### src/rtl/pir_pkg.sv
// Shared constants and types for the PIR motion sampler.
package pir_pkg;
  localparam int PIR_FULL_SCALE = 100;
  localparam int PIR_SAMPLE_W   = 7;
  localparam int PIR_TP_STEP    = 10;

  typedef enum logic [2:0] {
    ST_IDLE    = 3'b001,
    ST_MEASURE = 3'b010,
    ST_PUBLISH = 3'b100
  } pir_state_e;

  typedef logic [PIR_SAMPLE_W-1:0] pir_sample_t;
endpackage

### src/rtl/pir_sampler_if.sv
// Detector inputs and published motion samples of pir_sampler.
interface pir_sampler_if;
  import pir_pkg::*;
  logic        enable;
  logic [2:0]  pir_raw;
  pir_sample_t pir_sensor_1;
  pir_sample_t pir_sensor_2;
  pir_sample_t pir_sensor_3;
  logic        sample_valid;
  logic [7:0]  sample_seq;

  modport master (output enable, pir_raw,
                  input  pir_sensor_1, pir_sensor_2, pir_sensor_3, sample_valid, sample_seq);
  modport slave  (input  enable, pir_raw,
                  output pir_sensor_1, pir_sensor_2, pir_sensor_3, sample_valid, sample_seq);
endinterface

### src/rtl/pir_duty_counter.sv
// One PIR channel: input synchroniser, SCALE prescaler and saturating duty counter.
module pir_duty_counter import pir_pkg::*; #(
  parameter int SCALE       = 1,
  parameter int SYNC_STAGES = 2
) (
  input  logic        clk,
  input  logic        rst_n,
  input  logic        raw,
  input  logic        clr,
  input  logic        cnt_en,
  output pir_sample_t duty
);
  logic [SYNC_STAGES-1:0] sync_q;
  logic [7:0]             pre_q;
  pir_sample_t            duty_q;
  logic                   hit;

  always_ff @(posedge clk or negedge rst_n)
    if (!rst_n) sync_q <= '0;
    else        sync_q <= {sync_q[SYNC_STAGES-2:0], raw};

  assign hit = cnt_en && sync_q[SYNC_STAGES-1];

  // clear wins over counting so a fresh window always starts from zero
  always_ff @(posedge clk or negedge rst_n)
    if (!rst_n) begin
      pre_q  <= '0;
      duty_q <= '0;
    end else if (clr) begin
      pre_q  <= '0;
      duty_q <= '0;
    end else if (hit) begin
      if (pre_q == 8'(SCALE-1)) begin
        pre_q <= '0;
        if (duty_q != pir_sample_t'(PIR_FULL_SCALE)) duty_q <= duty_q + 1'b1;
      end else begin
        pre_q <= pre_q + 1'b1;
      end
    end

  assign duty = duty_q;
endmodule

### src/rtl/pir_sampler.sv
// PIR front end: three-channel high-time duty over a 100*SCALE window, published with a valid strobe.
// Optional test pattern source enabled by defining PIR_SAMPLER_TESTPAT_EN.
module pir_sampler import pir_pkg::*; #(
  parameter int SCALE       = 1,
  parameter int SYNC_STAGES = 2
) (
  input logic clk,
  input logic rst_n,
`ifdef PIR_SAMPLER_TESTPAT_EN
  input logic test_mode,
`endif
  pir_sampler_if.slave bus
);
  localparam int WIN_LEN = PIR_FULL_SCALE * SCALE;
  localparam int WIN_W   = $clog2(WIN_LEN);

  pir_state_e        state_q, state_d;
  logic [WIN_W-1:0]  win_q;
  logic              win_last, measuring, publishing;
  pir_sample_t [2:0] duty, pub_d, pub_q;
  logic              vld_q;
  logic [7:0]        seq_q;

  assign measuring  = (state_q == ST_MEASURE);
  assign publishing = (state_q == ST_PUBLISH);
  assign win_last   = (win_q == WIN_W'(WIN_LEN-1));

  for (genvar c = 0; c < 3; c++) begin : g_ch
    pir_duty_counter #(.SCALE(SCALE), .SYNC_STAGES(SYNC_STAGES)) u_cnt (
      .clk    (clk),
      .rst_n  (rst_n),
      .raw    (bus.pir_raw[c]),
      .clr    (!measuring),
      .cnt_en (measuring),
      .duty   (duty[c])
    );
  end

  always_ff @(posedge clk or negedge rst_n)
    if (!rst_n) state_q <= ST_IDLE;
    else        state_q <= state_d;

  always_comb begin
    state_d = state_q;
    case (state_q)
      ST_IDLE:    if (bus.enable) state_d = ST_MEASURE;
      ST_MEASURE: if (!bus.enable) state_d = ST_IDLE;
                  else if (win_last) state_d = ST_PUBLISH;
      ST_PUBLISH: state_d = bus.enable ? ST_MEASURE : ST_IDLE;
      default:    state_d = ST_IDLE;
    endcase
  end

  always_ff @(posedge clk or negedge rst_n)
    if (!rst_n)                               win_q <= '0;
    else if (measuring && bus.enable && !win_last) win_q <= win_q + 1'b1;
    else                                      win_q <= '0;

`ifdef PIR_SAMPLER_TESTPAT_EN
  pir_sample_t tp_q;

  // pattern steps on every publish, whether or not it is being shown
  always_ff @(posedge clk or negedge rst_n)
    if (!rst_n) tp_q <= '0;
    else if (publishing)
      tp_q <= (tp_q == pir_sample_t'(PIR_FULL_SCALE)) ? '0 : tp_q + pir_sample_t'(PIR_TP_STEP);
`endif

  always_comb begin
    pub_d = duty;
`ifdef PIR_SAMPLER_TESTPAT_EN
    if (test_mode) begin
      pub_d[0] = tp_q;
      pub_d[1] = pir_sample_t'(PIR_FULL_SCALE) - tp_q;
      pub_d[2] = (tp_q >= pir_sample_t'(PIR_FULL_SCALE/2)) ? pir_sample_t'(PIR_FULL_SCALE) : '0;
    end
`endif
  end

  always_ff @(posedge clk or negedge rst_n)
    if (!rst_n) begin
      pub_q <= '0;
      vld_q <= 1'b0;
      seq_q <= '0;
    end else begin
      vld_q <= publishing;
      if (publishing) begin
        pub_q <= pub_d;
        seq_q <= seq_q + 1'b1;
      end
    end

  assign bus.pir_sensor_1 = pub_q[0];
  assign bus.pir_sensor_2 = pub_q[1];
  assign bus.pir_sensor_3 = pub_q[2];
  assign bus.sample_valid = vld_q;
  assign bus.sample_seq   = seq_q;
endmodule

### src/flat_wrapper.sv
// flat-port wrapper written by rule: the top's interface ports become plain ports
module pir_sampler_flat import pir_pkg::*;
#(
  parameter int SCALE       = 1,
  parameter int SYNC_STAGES = 2
)
  (clk, rst_n, bus_enable, bus_pir_raw, bus_pir_sensor_1, bus_pir_sensor_2, bus_pir_sensor_3, bus_sample_valid, bus_sample_seq);
  pir_sampler_if bus_i ();
  input logic clk;
  input logic rst_n;
  input wire logic [$bits(bus_i.enable)-1:0] bus_enable;
  input wire logic [$bits(bus_i.pir_raw)-1:0] bus_pir_raw;
  output wire logic [$bits(bus_i.pir_sensor_1)-1:0] bus_pir_sensor_1;
  output wire logic [$bits(bus_i.pir_sensor_2)-1:0] bus_pir_sensor_2;
  output wire logic [$bits(bus_i.pir_sensor_3)-1:0] bus_pir_sensor_3;
  output wire logic [$bits(bus_i.sample_valid)-1:0] bus_sample_valid;
  output wire logic [$bits(bus_i.sample_seq)-1:0] bus_sample_seq;
  assign bus_i.enable = bus_enable;
  assign bus_i.pir_raw = bus_pir_raw;
  assign bus_pir_sensor_1 = bus_i.pir_sensor_1;
  assign bus_pir_sensor_2 = bus_i.pir_sensor_2;
  assign bus_pir_sensor_3 = bus_i.pir_sensor_3;
  assign bus_sample_valid = bus_i.sample_valid;
  assign bus_sample_seq = bus_i.sample_seq;
  pir_sampler #(.SCALE(SCALE), .SYNC_STAGES(SYNC_STAGES)) u_core (.clk(clk), .rst_n(rst_n), .bus(bus_i));
endmodule
### config.mk
export PLATFORM = asap7
export DESIGN_NAME = pir_sampler_flat
export DESIGN_NICKNAME = d
export VERILOG_FILES = /design/src/rtl/pir_pkg.sv /design/src/rtl/pir_sampler_if.sv /design/src/rtl/pir_duty_counter.sv /design/src/rtl/pir_sampler.sv /design/src/flat_wrapper.sv
export SDC_FILE = /design/constraint.sdc
export NUM_CORES = 1
export LEC_CHECK = 0
export BUFFER_PORTS_ARGS = -buffer_cell BUFx2_ASAP7_75t_R
export CAP_MARGIN = 20
export CELL_PAD_IN_SITES_DETAIL_PLACEMENT = 0
export CELL_PAD_IN_SITES_GLOBAL_PLACEMENT = 1
export CORE_ASPECT_RATIO = 1.75
export CORE_MARGIN = 1.2
export CORE_UTILIZATION = 40
export CORNER = TC
export DETAILED_ROUTE_END_ITERATION = 16
export PLACE_DENSITY_LB_ADDON = 0.1
export SYNTH_ARGS = -nofsm -noshare
export SYNTH_HDL_FRONTEND = slang
export SYNTH_HIERARCHICAL = 1
export SYNTH_MINIMUM_KEEP_SIZE = 0
export SYNTH_SLANG_ARGS = --single-unit
export TNS_END_PERCENT = 5
### constraint.sdc
# times in ps, capacitances in fF
create_clock -name clk -period 433 [get_ports clk]
set_input_delay 43.3 -clock clk [delete_from_list [all_inputs] [get_ports clk]]
set_output_delay 43.3 -clock clk [all_outputs]
set_load 10 [all_outputs]
# Word-level counts from Yosys, hierarchy flattened
# Cells that the tools add are included.
# classes
add_sub_neg	8
n_eq_ne	18
n_mux	27
n_reduce_logical	13
# ops
cell	n
7-bit two-way mux	13
8-bit two-way mux	9
8-bit by 1-bit adder with 8-bit output (second input constant)	4
7-bit by 1-bit adder with 7-bit output (second input constant)	4
8-bit zero test	3
7-bit != test (second input constant)	3
2-bit != test (second input constant)	7
3-bit two-way mux	3
3-bit one-hot mux with 3 select lines	1
3-bit AND reduction	3
7-bit equality test (second input constant)	1
2-bit by 1-bit != test with 1-bit output (second input constant)	3
1-bit logical AND	5
3-bit by 1-bit equality test with 1-bit output (second input constant)	1
3-bit by 2-bit equality test with 1-bit output (second input constant)	1
3-bit equality test (second input constant)	1
3-bit by 2-bit != test with 1-bit output (second input constant)	1
2-bit two-way mux	1
2-bit AND reduction	1
1-bit zero test	1
# word_totals
regBits	91
inputBits	6
out_inout_bits	30
word_cells	82

# Longest topological paths before layout
# Gate-level depths: netlist (run 1).
# logic_depth
word_depth	5
ltp_mapped	8
mapped_depth_nobuf	8

# By module
# The synthesis (run 1) kept the hierarchy.
# modules_own_cells
mod	n_inst	cells_per_inst	area_each_um2	seq_area_each_um2
pir_duty_counter	3	87	13.253	6.444
pir_sampler	1	170	25.982	15.163

# Worst setup path before layout (run 1)
# OpenSTA, ideal clock, no wires.
# synth_timing
path_type	register to register
start	register u_core.state_q[2]
end	register u_core.g_ch[0].u_cnt.pre_q[5]
setup_time_ps	18.8
arrival_time_ps	350.1
t_required_ps	414.2
setup_slack_ps	64.1
path_stages_with_launch	9
path_buffers	0
period_less_slack_ps	368.9
cell_sequence	DFFASRHQNx1 > INVx1 > OR3x1 > INVx1 > INVx1 > OR5x1 > OR2x2 > XOR2x2 > AND2x2
# synth_between
elab_chain_len	3
word_cells_on_any_way	4
cone_classes	eq/ne: 2; mux: 1; reduce/logical: 1
# synth_lines
element	line	rtl
start: declaration	pir_sampler.sv:17	pir_state_e state_q, state_d;
start signal: assignment	pir_sampler.sv:41	else state_q <= state_d;
3-bit by 2-bit equality test with 1-bit output (*)	pir_sampler.sv:24	assign measuring = (state_q == ST_MEASURE);
named net u_core.measuring	pir_sampler.sv:19	logic win_last, measuring, publishing;
1-bit logical AND	pir_duty_counter.sv:22	assign hit = cnt_en && sync_q[SYNC_STAGES-1];
2-bit by 1-bit != test with 1-bit output (no source line)	--	
end signal: assignment	pir_duty_counter.sv:37	pre_q <= pre_q + 1'b1;
end: declaration	pir_duty_counter.sv:14	logic [7:0] pre_q;
# Mark *: on every way through the listed nets, which the timed path passes. The rest lies on a longest branch.
# A chain may end at the register's enable or synchronous reset.

# Worst setup path after layout (run 1)
# layout_timing
start	register u_core.state_q[2]
end	register u_core.g_ch[2].u_cnt.pre_q[7]
# layout_between
elab_chain_len	3
word_cells_on_any_way	4
cone_classes	eq/ne: 2; mux: 1; reduce/logical: 1
# layout_lines
element	line
3-bit by 2-bit equality test with 1-bit output (*)	pir_sampler.sv:24
named net u_core.measuring	pir_sampler.sv:19
1-bit logical AND	pir_duty_counter.sv:22
2-bit != test (no source line)	--
end signal: assignment	pir_duty_counter.sv:37
end: declaration	pir_duty_counter.sv:14
# Marked as above.

==> impl_metrics.env, run 1 <==
export IMPL_outcome="finished, final reports clean"
export IMPL_wl_m2_um=448
export IMPL_final_nets=567
export IMPL_row_count=62
export IMPL_avgRoutedWirePerCell_um=1.74
export IMPL_critPathArrivalTime_ps=431
export IMPL_antennaDiodeCount=0
export IMPL_power_density_nw_per_um2=5380
export IMPL_r2r_start="u_core/state_q[2]$_DFFE_PN0P_"
export IMPL_slew_viol_final=0
export IMPL_setup_violations=0
export IMPL_cts_made_buffers=9
export IMPL_rr_worst_depth=8
export IMPL_fillers=868
export IMPL_post_cts_repair_setup_buffers=0
export IMPL_drc=0
export IMPL_die_x_um=12.1
export IMPL_hold_path_depth=3
export IMPL_final_area_sq_um=77.0
export IMPL_crit_start="u_core/state_q[2]$_DFFE_PN0P_"
export IMPL_dr_wl_m3_um=664
export IMPL_vdd_drop_max_v=0.00195
export IMPL_min_to="u_core/state_q[0]$_DFFE_PN1P_"
export IMPL_slew_headroom_pct=45.8
export IMPL_rsz0062_at_grt="no"
export IMPL_synthTopCellsByArea="DFFASRHQNx1 (52%), INVx1 (4.5%), AND2x2 (4.3%), AOI21x1 (3.2%), AND3x1 (3.1%)"
export IMPL_yosys_warnings=36
export IMPL_rr_endpoint="u_core/g_ch[2].u_cnt/pre_q[7]$_DFFE_PN0P_"
export IMPL_placed_cell_area_sq_um=74.6
export IMPL_ys_seq_area_share_pct=52.5
export IMPL_grt_pass1_wl_um=1980
export IMPL_cp_max_fo=12
export IMPL_drive_gt1_share_pct=29.3
export IMPL_die_y_um=19.4
export IMPL_ios=36
export IMPL_routed_wl_m4_um=48
export IMPL_grt_start_max_net_pins=50
export IMPL_drt_iter0_drc=121
export IMPL_drt_pre_antenna_iters=3
export IMPL_start_util_pct=40.9
export IMPL_hp_start="bus_enable"
export IMPL_max_freq_ghz=2.60
export IMPL_syn_instance_count=431
export IMPL_cts_buffer_depth=2
export IMPL_r2r_slack_ps=49
export IMPL_port_buffers=35
export IMPL_tritoncts="done"
export IMPL_maxCapViolations=0
export IMPL_grt_usage_pct=6.54
export IMPL_hold_buffers=7
export IMPL_cts_resized=0
export IMPL_overflow=0
export IMPL_htreeDepth=3
export IMPL_start_kind="flop"
export IMPL_ant_nets=0
export IMPL_ys_types=33
export IMPL_p_leak_nw=55.5
export IMPL_yosys_area_top_type="DFFASRHQNx1"
export IMPL_core_area_sq_um=161
export IMPL_area_delta_synth_final_pct=17.1
export IMPL_synth_top_area_share_pct=52.5
export IMPL_insertion_delay_ps=66
export IMPL_clock_skew_final_ps=5.48
export IMPL_setup_tns_ps=0
export IMPL_clk_pin_slew_ps=27
export IMPL_worstPathRequired_ps=479
export IMPL_cts_sinks=91
export IMPL_avgSynthCellArea_sq_um=0.153
export IMPL_vias=4121
export IMPL_ys_ff_latch=91
export IMPL_finalHoldViolCount=0
export IMPL_die_area_sq_um=234
export IMPL_period_share_pct=88.8
export IMPL_vias_per_cell=5.97
export IMPL_endpoint_kind="flop"
export IMPL_gp_congestion=0.547
export IMPL_hpwl_um=844
export IMPL_drt_wl_total_um=1200
export IMPL_netlist_area_sq_um=65.7
export IMPL_worstSetupPathType="reg -> reg"
export IMPL_worst_pin_slew_ps=174
export IMPL_hp_class="in -> reg"
export IMPL_min_period_ps=384
export IMPL_grt_pass1_vias=4105
export IMPL_cts_root_buf="BUFx4"
-- cell usage after synthesis --
library cell   n
AND2x2        32
AND2x4         3
AND3x1        23
AND4x1        10
AND4x2        12
AO21x1        20
AO21x2         6
AOI21x1       18
BUFx2          4
BUFx3          2
BUFx4f         1
BUFx6f         6
DFFASRHQNx1   91
INVx1         67
INVx2          4
NAND2x1       13
NAND3x1        1
NOR2x1        13
NOR3x1         3
OA211x2        3
OA21x2        11
OA22x2         3
OAI21x1       15
OR2x2         11
OR3x1         14
OR3x2          1
OR4x1         11
OR4x2          4
OR5x1          5
TIEHIx1        4
XNOR2x1        5
XNOR2x2        7
XOR2x2         8
-- area by class of cell --
type | instances | area, sq um | share of cell area [%]
Clock buffer | 14 | 1.68 | 2.18
Clock inverter | 2 | 0.175 | 0.227
Inverter | 71 | 3.16 | 4.11
Multi-Input combinational cell | 252 | 26.4 | 34.4
Sequential cell | 91 | 34.5 | 44.8
Tap cell | 124 | 3.62 | 4.70
Tie cell | 91 | 3.98 | 5.17
Timing Repair Buffer | 45 | 3.40 | 4.41
-- kinds of logic (layout without fill, tap and decap cells) --
kind of cell	count (synthesis)	after routing	share of synthesized area [%]
DFF	91	91	52.5
buffers and inverters	84	132	7.03
AOI/OAI and AO/OA	76	76	12.4
xor gates and xnor gates	20	20	4.99
other	4	91	0.266
and+or+nand+nor	156	156	22.9
-- layer usage --
metal,global-route usage (%),vias to the layer above,share of wire [%]
M3,14.9,118,55
M5,2.19,0,3.2
M4,1.56,25,4.0
M6,0,0,0
M2,12.9,2395,37
M7,0,-,0
M1,-,1583,-
-- how the worst max path moves through the flow --
| stage | to | slack, ps | depth (start not counted) |
|---|---|---|---|
| global route | u_core/g_ch[2].u_cnt/pre_q[7]$_DFFE_PN0P_ | 33 | 8 |
| global placement | u_core/g_ch[2].u_cnt/pre_q[7]$_DFFE_PN0P_ | 57 | 8 |
| CTS | u_core/g_ch[2].u_cnt/pre_q[5]$_DFFE_PN0P_ | 49 | 8 |
| detailed placement | u_core/g_ch[0].u_cnt/pre_q[7]$_DFFE_PN0P_ | 49 | 8 |
| floorplan | u_core/g_ch[0].u_cnt/pre_q[5]$_DFFE_PN0P_ | 64 | 8 |
| finish | u_core/g_ch[2].u_cnt/pre_q[7]$_DFFE_PN0P_ | 49 | 8 |
-- through the flow --
stage                     hold WS, ps  util, %  total power, mW  setup slack [ps]  cells
after global routing             2.43     47.8            0.431              33.0    690
after floorplan                  16.6        -            0.254              64.1    518
after CTS                        3.00     47.8            0.418              48.8    690
after detailed placement         47.5     46.4            0.261              48.8    667
after global placement           46.8     46.4            0.260              57.2    667
final                            5.96     47.8            0.414              48.7    690
-- where the power goes --
group	leakage [nW]	switching [mW]	internal [mW]
sequential	13.1	0.0115	0.153
clock	2.34	0.0844	0.0731
combinational	40.1	0.0670	0.0252
-- critical path: stages, from the launching register on --
cell and delay [ps]:
DFFASRHQNx1 81, INVx1 24, OR3x1 35, INVx1 46, INVx1 27, OR5x1 63
OR4x1 50, XNOR2x1 26, NOR2x1 11
-- sequential cells by signal, summed over array words and instances, names as in the netlist --
signal	count
u_core/bus.sample_seq	8
u_core/bus.pir_sensor_3	7
u_core/g_ch.u_cnt/sync_q	6
u_core/state_q	3
u_core/g_ch.u_cnt/duty	21
u_core/g_ch.u_cnt/pre_q	24
u_core/bus.pir_sensor_2	7
u_core/bus.sample_valid	1
u_core/win_q	7
u_core/bus.pir_sensor_1	7
-- layout by cell type (no fill, tap or decap), drive strengths merged, types with 5 or more instances in the layout --
| cell | count |
|---|---|
| OR2 | 11 |
| OA21 | 11 |
| XNOR2 | 12 |
| TIEHI | 91 |
| OR4 | 15 |
| AO21 | 26 |
| OR3 | 15 |
| INV | 73 |
| NOR2 | 13 |
| OR5 | 5 |
| DFFASRHQN | 91 |
| AND4 | 22 |
| AOI21 | 18 |
| OAI21 | 15 |
| NAND2 | 13 |
| BUF | 59 |
| XOR2 | 8 |
| AND3 | 23 |
| AND2 | 35 |
No activity file was read; power rests on OpenSTA's default activity.
==> run 2, diff against run 1 <==
--- a/config.mk
+++ b/config.mk
@@ -7,17 +7,12 @@
 export LEC_CHECK = 0
 export BUFFER_PORTS_ARGS = -buffer_cell BUFx2_ASAP7_75t_R
 export CAP_MARGIN = 20
-export CELL_PAD_IN_SITES_DETAIL_PLACEMENT = 0
-export CELL_PAD_IN_SITES_GLOBAL_PLACEMENT = 1
 export CORE_ASPECT_RATIO = 1.75
 export CORE_MARGIN = 1.2
 export CORE_UTILIZATION = 40
 export CORNER = TC
 export DETAILED_ROUTE_END_ITERATION = 16
-export PLACE_DENSITY_LB_ADDON = 0.1
 export SYNTH_ARGS = -nofsm -noshare
 export SYNTH_HDL_FRONTEND = slang
-export SYNTH_HIERARCHICAL = 1
-export SYNTH_MINIMUM_KEEP_SIZE = 0
 export SYNTH_SLANG_ARGS = --single-unit
 export TNS_END_PERCENT = 5
==> run 2 against run 1 <==
Compared with the run above: combinational power fell by 68%; setup slack improved by 84 ps; final area fell by 1.6%; highest routed layer unchanged.
==> impl_metrics.env, run 2 <==
export IMPL_outcome="finished, final reports clean"
export IMPL_synth_most_common_cell="DFFASRHQNx1"
export IMPL_async_flop_share_pct=100
export IMPL_start_kind="flop"
export IMPL_drt_wl_total_um=1020
export IMPL_yosys_warnings=1
export IMPL_grt_usage_pct=5.82
export IMPL_overflow=0
export IMPL_regMostFlops="u_core.g_ch.u_cnt.pre_q"
export IMPL_yosys_top_cells_count="DFFASRHQNx1 (91), INVx1 (57), NAND2x1 (41), AND3x1 (39), OA21x2 (31)"
export IMPL_ys_ff_latch=91
export IMPL_ant_nets=0
export IMPL_worst_pin_slew_ps=197
export IMPL_vias_per_cell=5.88
export IMPL_clock_skew_final_ps=5.42
export IMPL_tritoncts="done"
export IMPL_wl_m2_um=364
export IMPL_slew_headroom_pct=38.3
export IMPL_vdd_drop_max_v=0.00131
export IMPL_ios=36
export IMPL_ys_seq_area_share_pct=53.9
export IMPL_routed_wl_m4_um=59
export IMPL_slew_viol_final=0
export IMPL_grt_pass1_wl_um=1760
export IMPL_htreeDepth=3
export IMPL_cts_root_buf="BUFx4"
export IMPL_synthTopCellsByArea="DFFASRHQNx1 (54%), NAND2x1 (5.6%), AND3x1 (5.3%), OA21x2 (4.9%), INVx1 (3.9%)"
export IMPL_ys_types=28
export IMPL_die_y_um=19.1
export IMPL_hp_class="in -> async"
export IMPL_grt_pass1_vias=3925
export IMPL_die_x_um=12.0
export IMPL_antennaDiodeCount=0
export IMPL_yosys_area_top_type="DFFASRHQNx1"
export IMPL_area_delta_synth_final_pct=18.3
export IMPL_cp_slowest_stage_delay_ps=77
export IMPL_intPower_mw=0.212
export IMPL_avgRoutedWirePerCell_um=1.51
export IMPL_fillers=836
export IMPL_worstSetupPathType="reg -> reg"
export IMPL_swShare_pct=34.5
export IMPL_post_cts_repair_setup_buffers=0
export IMPL_grt_start_max_net_pins=62
export IMPL_largest_register_ffs=24
export IMPL_combPwrFrac_pct=9.1
export IMPL_max_freq_ghz=3.33
export IMPL_start_util_pct=40.9
export IMPL_die_area_sq_um=229
export IMPL_clock_power_share_pct=45.9
export IMPL_hold_buffers=7
export IMPL_hpwl_um=746
export IMPL_power_density_nw_per_um2=4280
export IMPL_worstPathRequired_ps=483
export IMPL_core_area_sq_um=157
export IMPL_period_share_pct=69.4
export IMPL_clk_pin_slew_ps=30
export IMPL_drive_gt1_share_pct=25.3
export IMPL_vias=3967
export IMPL_insertion_delay_ps=67
export IMPL_cts_buffer_depth=2
export IMPL_gp_congestion=0.519
export IMPL_drt_pre_antenna_iters=3
export IMPL_endpoint_kind="flop"
export IMPL_dr_wl_m3_um=565
export IMPL_cts_resized=0
export IMPL_critPathArrivalTime_ps=350
export IMPL_avgSynthCellArea_sq_um=0.153
export IMPL_setup_tns_ps=0
export IMPL_finalHoldViolCount=0
export IMPL_port_buffers=35
export IMPL_netlist_area_sq_um=64.0
export IMPL_layout_common_cells="DFFASRHQNx1 (91), TIEHIx1 (91), INVx1 (57)"
export IMPL_cp_max_fo=32
export IMPL_final_nets=554
export IMPL_row_count=61
export IMPL_maxCapViolations=0
export IMPL_cts_made_buffers=9
export IMPL_p_leak_nw=53.6
export IMPL_drc=0
export IMPL_rsz0062_at_grt="no"
export IMPL_synth_top_area_share_pct=53.9
export IMPL_ys_flop_type="DFFASRHQNx1"
export IMPL_cts_sinks=91
export IMPL_power_frac_seq_pct=44.9
export IMPL_worstPathCellList="INVx1 -> OR3x1 -> INVx2 -> BUFx3 -> OA21x2"
export IMPL_power_mw=0.324
export IMPL_syn_instance_count=417
export IMPL_drt_iter0_drc=87
export IMPL_p_sw_mw=0.112
export IMPL_min_period_ps=300
export IMPL_setup_violations=0
export IMPL_slowest_stage="DFFASRHQNx1"
[run 2: power groups by stage]
stage,Sequential [mW],Combinational [mW],Clock [mW]
detailed placement,0.150,0.0287,0
CTS,0.146,0.0298,0.152
floorplan,0.149,0.0226,0
global placement,0.150,0.0283,0
global route,0.146,0.0320,0.159
finish,0.146,0.0296,0.149
[run 2: logic make-up after synthesis]
group | after synthesis | synth area share [%]
other | 1 | 0.0684
flip-flops | 91 | 53.9
buffers and inverters | 74 | 5.90
AO/OA/AOI/OAI | 62 | 10.8
AND/OR/NAND/NOR | 171 | 24.8
XOR/XNOR | 18 | 4.58
[run 2: area by class of cell]
class | instances | area [sq um] | area share (%)
flip-flops and latches | 91 | 34.5 | 45.6
multi-input cells | 251 | 25.7 | 33.9
tie cells | 91 | 3.98 | 5.26
well taps | 122 | 3.56 | 4.70
repair buffers | 46 | 3.48 | 4.60
inverters | 58 | 2.55 | 3.37
clock buffers | 12 | 1.37 | 1.81
clock inverters | 4 | 0.583 | 0.771
[run 2: through the flow]
step / hold WS (ps) / worst slack, ps / util (%) / cell area, sq um / cells
4_1_cts: 5.93 / 131 / 48.4 / 75.7 / 675
2_1_floorplan: 16.6 / 174 / - / 67.9 / 507
3_3_place_gp: 46.8 / 139 / 46.8 / 73.2 / 652
6_report: 1.14 / 133 / 48.4 / 75.7 / 675
5_1_grt: 2.78 / 122 / 48.4 / 75.7 / 675
3_5_place_dp: 47.4 / 136 / 46.8 / 73.2 / 652
[run 2: worst max-delay path: cells and delay by family, from the launching register on]
kind,cells,cell delay (ps)
AO/OA/AOI/OAI,1,30
flip-flops,1,77
buffers and inverters,3,135
AND/OR/NAND/NOR,1,40
[run 2: final timing paths]
path	start	endpoint	slack (ps)	cells past startpoint
worst max-delay path	u_core.state_q[1]$_DFFE_PN0P_	u_core.bus.pir_sensor_3[3]$_DFFE_PN0P_	133	5
worst min-delay path	rst_n	u_core.bus.sample_valid$_DFF_PN0_	1	1
worst max register to register	u_core.state_q[1]$_DFFE_PN0P_	u_core.bus.pir_sensor_3[3]$_DFFE_PN0P_	133	5
worst min register to register	u_core.g_ch[1].u_cnt.sync_q[0]$_DFF_PN0_	u_core.g_ch[1].u_cnt.sync_q[1]$_DFF_PN0_	46	1
max in group asynchronous	rst_n	u_core.g_ch[0].u_cnt.pre_q[4]$_DFFE_PN0P_	319	2
min in group clk	bus_pir_raw[1]	u_core.g_ch[1].u_cnt.sync_q[0]$_DFF_PN0_	8	3
[run 2: per-layer routing]
| layer | vias up | global-route usage [%] | part of all wire (%) |
|---|---|---|---|
| M4 | 29 | 1.47 | 5.8 |
| M1 | 1547 | - | - |
| M3 | 139 | 12.8 | 55 |
| M7 | - | 0 | 0 |
| M5 | 0 | 2.11 | 3.2 |
| M6 | 0 | 0 | 0 |
| M2 | 2252 | 11.9 | 36 |
==> run 3, diff against run 2 <==
==> constraint.sdc (replaced) <==
# times in ps, capacitances in fF
create_clock -name clk -period 270 [get_ports clk]
set_input_delay 27 -clock clk [delete_from_list [all_inputs] [get_ports clk]]
set_output_delay 27 -clock clk [all_outputs]
set_load 10 [all_outputs]
==> run 3 against run 2 <==
Compared with the run above: critical path depth decreased by 1; total power increased by 58%; first-iteration DRC count increased by 5.7%; sequential cell count unchanged; routed wire length increased by 4.9%; sequential power increased by 59%; via count increased by 4.4%; highest routed layer unchanged.
==> impl_metrics.env, run 3 (synthesized netlist as in run 2, its figures left out) <==
export IMPL_area_delta_synth_final_pct=23.5
export IMPL_gr_max_usage_layer="M3"
export IMPL_critPathTopFamily="simple AND/OR/NAND/NOR gates"
export IMPL_min_period_ps=254
export IMPL_port_buffers=35
export IMPL_cts_resized=0
export IMPL_max_freq_ghz=3.94
export IMPL_worstPathCellList="OR5x1 -> OR4x1 -> XOR2x2 -> AND2x2"
export IMPL_p_leak_nw=59.5
export IMPL_rr_worst_depth=4
export IMPL_grt_pass1_vias=4014
export IMPL_worstSetupPathType="reg -> reg"
export IMPL_start_kind="flop"
export IMPL_slew_headroom_pct=50.4
export IMPL_grt_start_max_net_pins=36
export IMPL_drive_gt1_share_pct=30.0
export IMPL_m3_usage_pct=13.8
export IMPL_largest_register_ffs=24
export IMPL_tritoncts="done"
export IMPL_vdd_drop_max_v=0.00283
export IMPL_worst_pin_slew_ps=159
export IMPL_cts_root_buf="BUFx4"
export IMPL_slowest_stage="DFFASRHQNx1"
export IMPL_cts_made_buffers=9
export IMPL_finalHoldViolCount=0
export IMPL_hpwl_um=780
export IMPL_final_nets=591
export IMPL_start_util_pct=40.9
export IMPL_ios=36
export IMPL_insertion_delay_ps=67
export IMPL_vias=4140
export IMPL_ant_nets=0
export IMPL_drt_pre_antenna_iters=3
export IMPL_antennaDiodeCount=0
export IMPL_grt_pass1_wl_um=1810
export IMPL_post_cts_repair_setup_buffers=0
export IMPL_power_density_nw_per_um2=6490
export IMPL_row_count=61
export IMPL_regMostFlops="u_core.g_ch.u_cnt.pre_q"
export IMPL_cts_sinks=91
export IMPL_layout_common_cells="DFFASRHQNx1 (91), TIEHIx1 (91), INVx1 (57)"
export IMPL_setup_violations=0
export IMPL_gp_congestion=0.526
export IMPL_vias_per_cell=5.81
export IMPL_layout_setup_ws_ps=16.1
export IMPL_hp_class="in -> reg"
export IMPL_grt_util_m4_pct=1.50
export IMPL_hold_path_depth=4
export IMPL_cp_slowest_stage_delay_ps=78
export IMPL_setup_tns_ps=0
export IMPL_period_share_pct=94.0
export IMPL_core_area_sq_um=157
export IMPL_drt_iter0_drc=92
export IMPL_die_y_um=19.1
export IMPL_cp_buffers_inverters=0
export IMPL_die_x_um=12.0
export IMPL_endpoint_kind="flop"
export IMPL_grt_usage_pct=6.04
export IMPL_fillers=881
export IMPL_cp_depth=4
export IMPL_htreeDepth=3
export IMPL_maxCapViolations=0
export IMPL_avgRoutedWirePerCell_um=1.51
export IMPL_die_area_sq_um=229
export IMPL_pre_cts_ws_ps=21.5
export IMPL_overflow=0
export IMPL_outcome="finished, final reports clean"
export IMPL_drt_wl_total_um=1070
export IMPL_critPathArrivalTime_ps=304
export IMPL_drc=0
export IMPL_cp_max_fo=5
export IMPL_grt_m2_usage_pct=12.0
export IMPL_slew_viol_final=0
export IMPL_clock_skew_final_ps=5.72
export IMPL_clk_pin_slew_ps=29
export IMPL_cts_buffer_depth=2
export IMPL_worstPathRequired_ps=320
export IMPL_rsz0062_at_grt="no"
[run 3: cell types whose count changed in the layout (fill, tap and decap cells not counted)]
cell,delta
BUFx10,-1
BUFx2,+10
BUFx3,+24
BUFx6f,+3
BUFx8,-1
CKINVDCx5p33,+1
INVx5,+2
INVx6,-1
[run 3: where the power goes]
part,leakage [nW],switching [mW],internal (mW)
registers,13.1,0.00462,0.227
clock network,1.84,0.147,0.0772
logic,44.6,0.0377,0.0185
[run 3: worst paths after layout]
kind	endpoint	slack, ps	startpoint
max	u_core.g_ch[2].u_cnt.pre_q[7]$_DFFE_PN0P_	16	u_core.g_ch[2].u_cnt.pre_q[1]$_DFFE_PN0P_
min	u_core.g_ch[0].u_cnt.sync_q[0]$_DFF_PN0_	8	bus_pir_raw[0]
max reg2reg	u_core.g_ch[2].u_cnt.pre_q[7]$_DFFE_PN0P_	16	u_core.g_ch[2].u_cnt.pre_q[1]$_DFFE_PN0P_
min reg2reg	u_core.g_ch[2].u_cnt.sync_q[1]$_DFF_PN0_	44	u_core.g_ch[2].u_cnt.sync_q[0]$_DFF_PN0_
max in group asynchronous	u_core.bus.pir_sensor_1[0]$_DFFE_PN0P_	176	rst_n
min in group asynchronous	u_core.state_q[0]$_DFFE_PN1P_	19	rst_n
[run 3: final cells by class]
cell class / instances / area, sq um / area share, %
well taps: 122 / 3.56 / 4.50
flip-flops and latches: 91 / 34.5 / 43.7
clock inverters: 6 / 0.991 / 1.26
clock buffers: 10 / 0.991 / 1.26
repair buffers: 83 / 6.75 / 8.55
inverters: 58 / 2.55 / 3.23
multi-input cells: 251 / 25.7 / 32.5
tie cells: 91 / 3.98 / 5.04
[run 3: metal layers]
metal | part of all wire, % | wire length (um)
M2 | 35 | 378
M3 | 56 | 603
M4 | 5.6 | 60
M5 | 2.6 | 28
M6 | 0 | 0
M7 | 0 | 0
[run 3: metrics by stage]
stage / cell area, sq um / instances / hold WS (ps) / utilization, % / total power [mW]
floorplan: 67.9 / 507 / 0.332 / - / 0.276
global placement: 75.8 / 679 / 32.4 / 48.4 / 0.291
detailed placement: 75.8 / 679 / 32.5 / 48.4 / 0.292
CTS: 78.9 / 711 / 0.615 / 50.4 / 0.516
global route: 79.0 / 712 / 4.25 / 50.5 / 0.532
finish: 79.0 / 712 / 7.95 / 50.5 / 0.512
[run 3: timing repair]
item / in CTS / in global routing
hold endpoints to repair: 43 / 1
hold buffers: 16 / 1
setup endpoints to repair: 0 / 0
[run 3: worst register-to-register path, stage by stage (launching register included)]
cell         delay (ps)
DFFASRHQNx1          78
OR5x1                60
OR4x1                46
XOR2x2               36
AND2x2               19
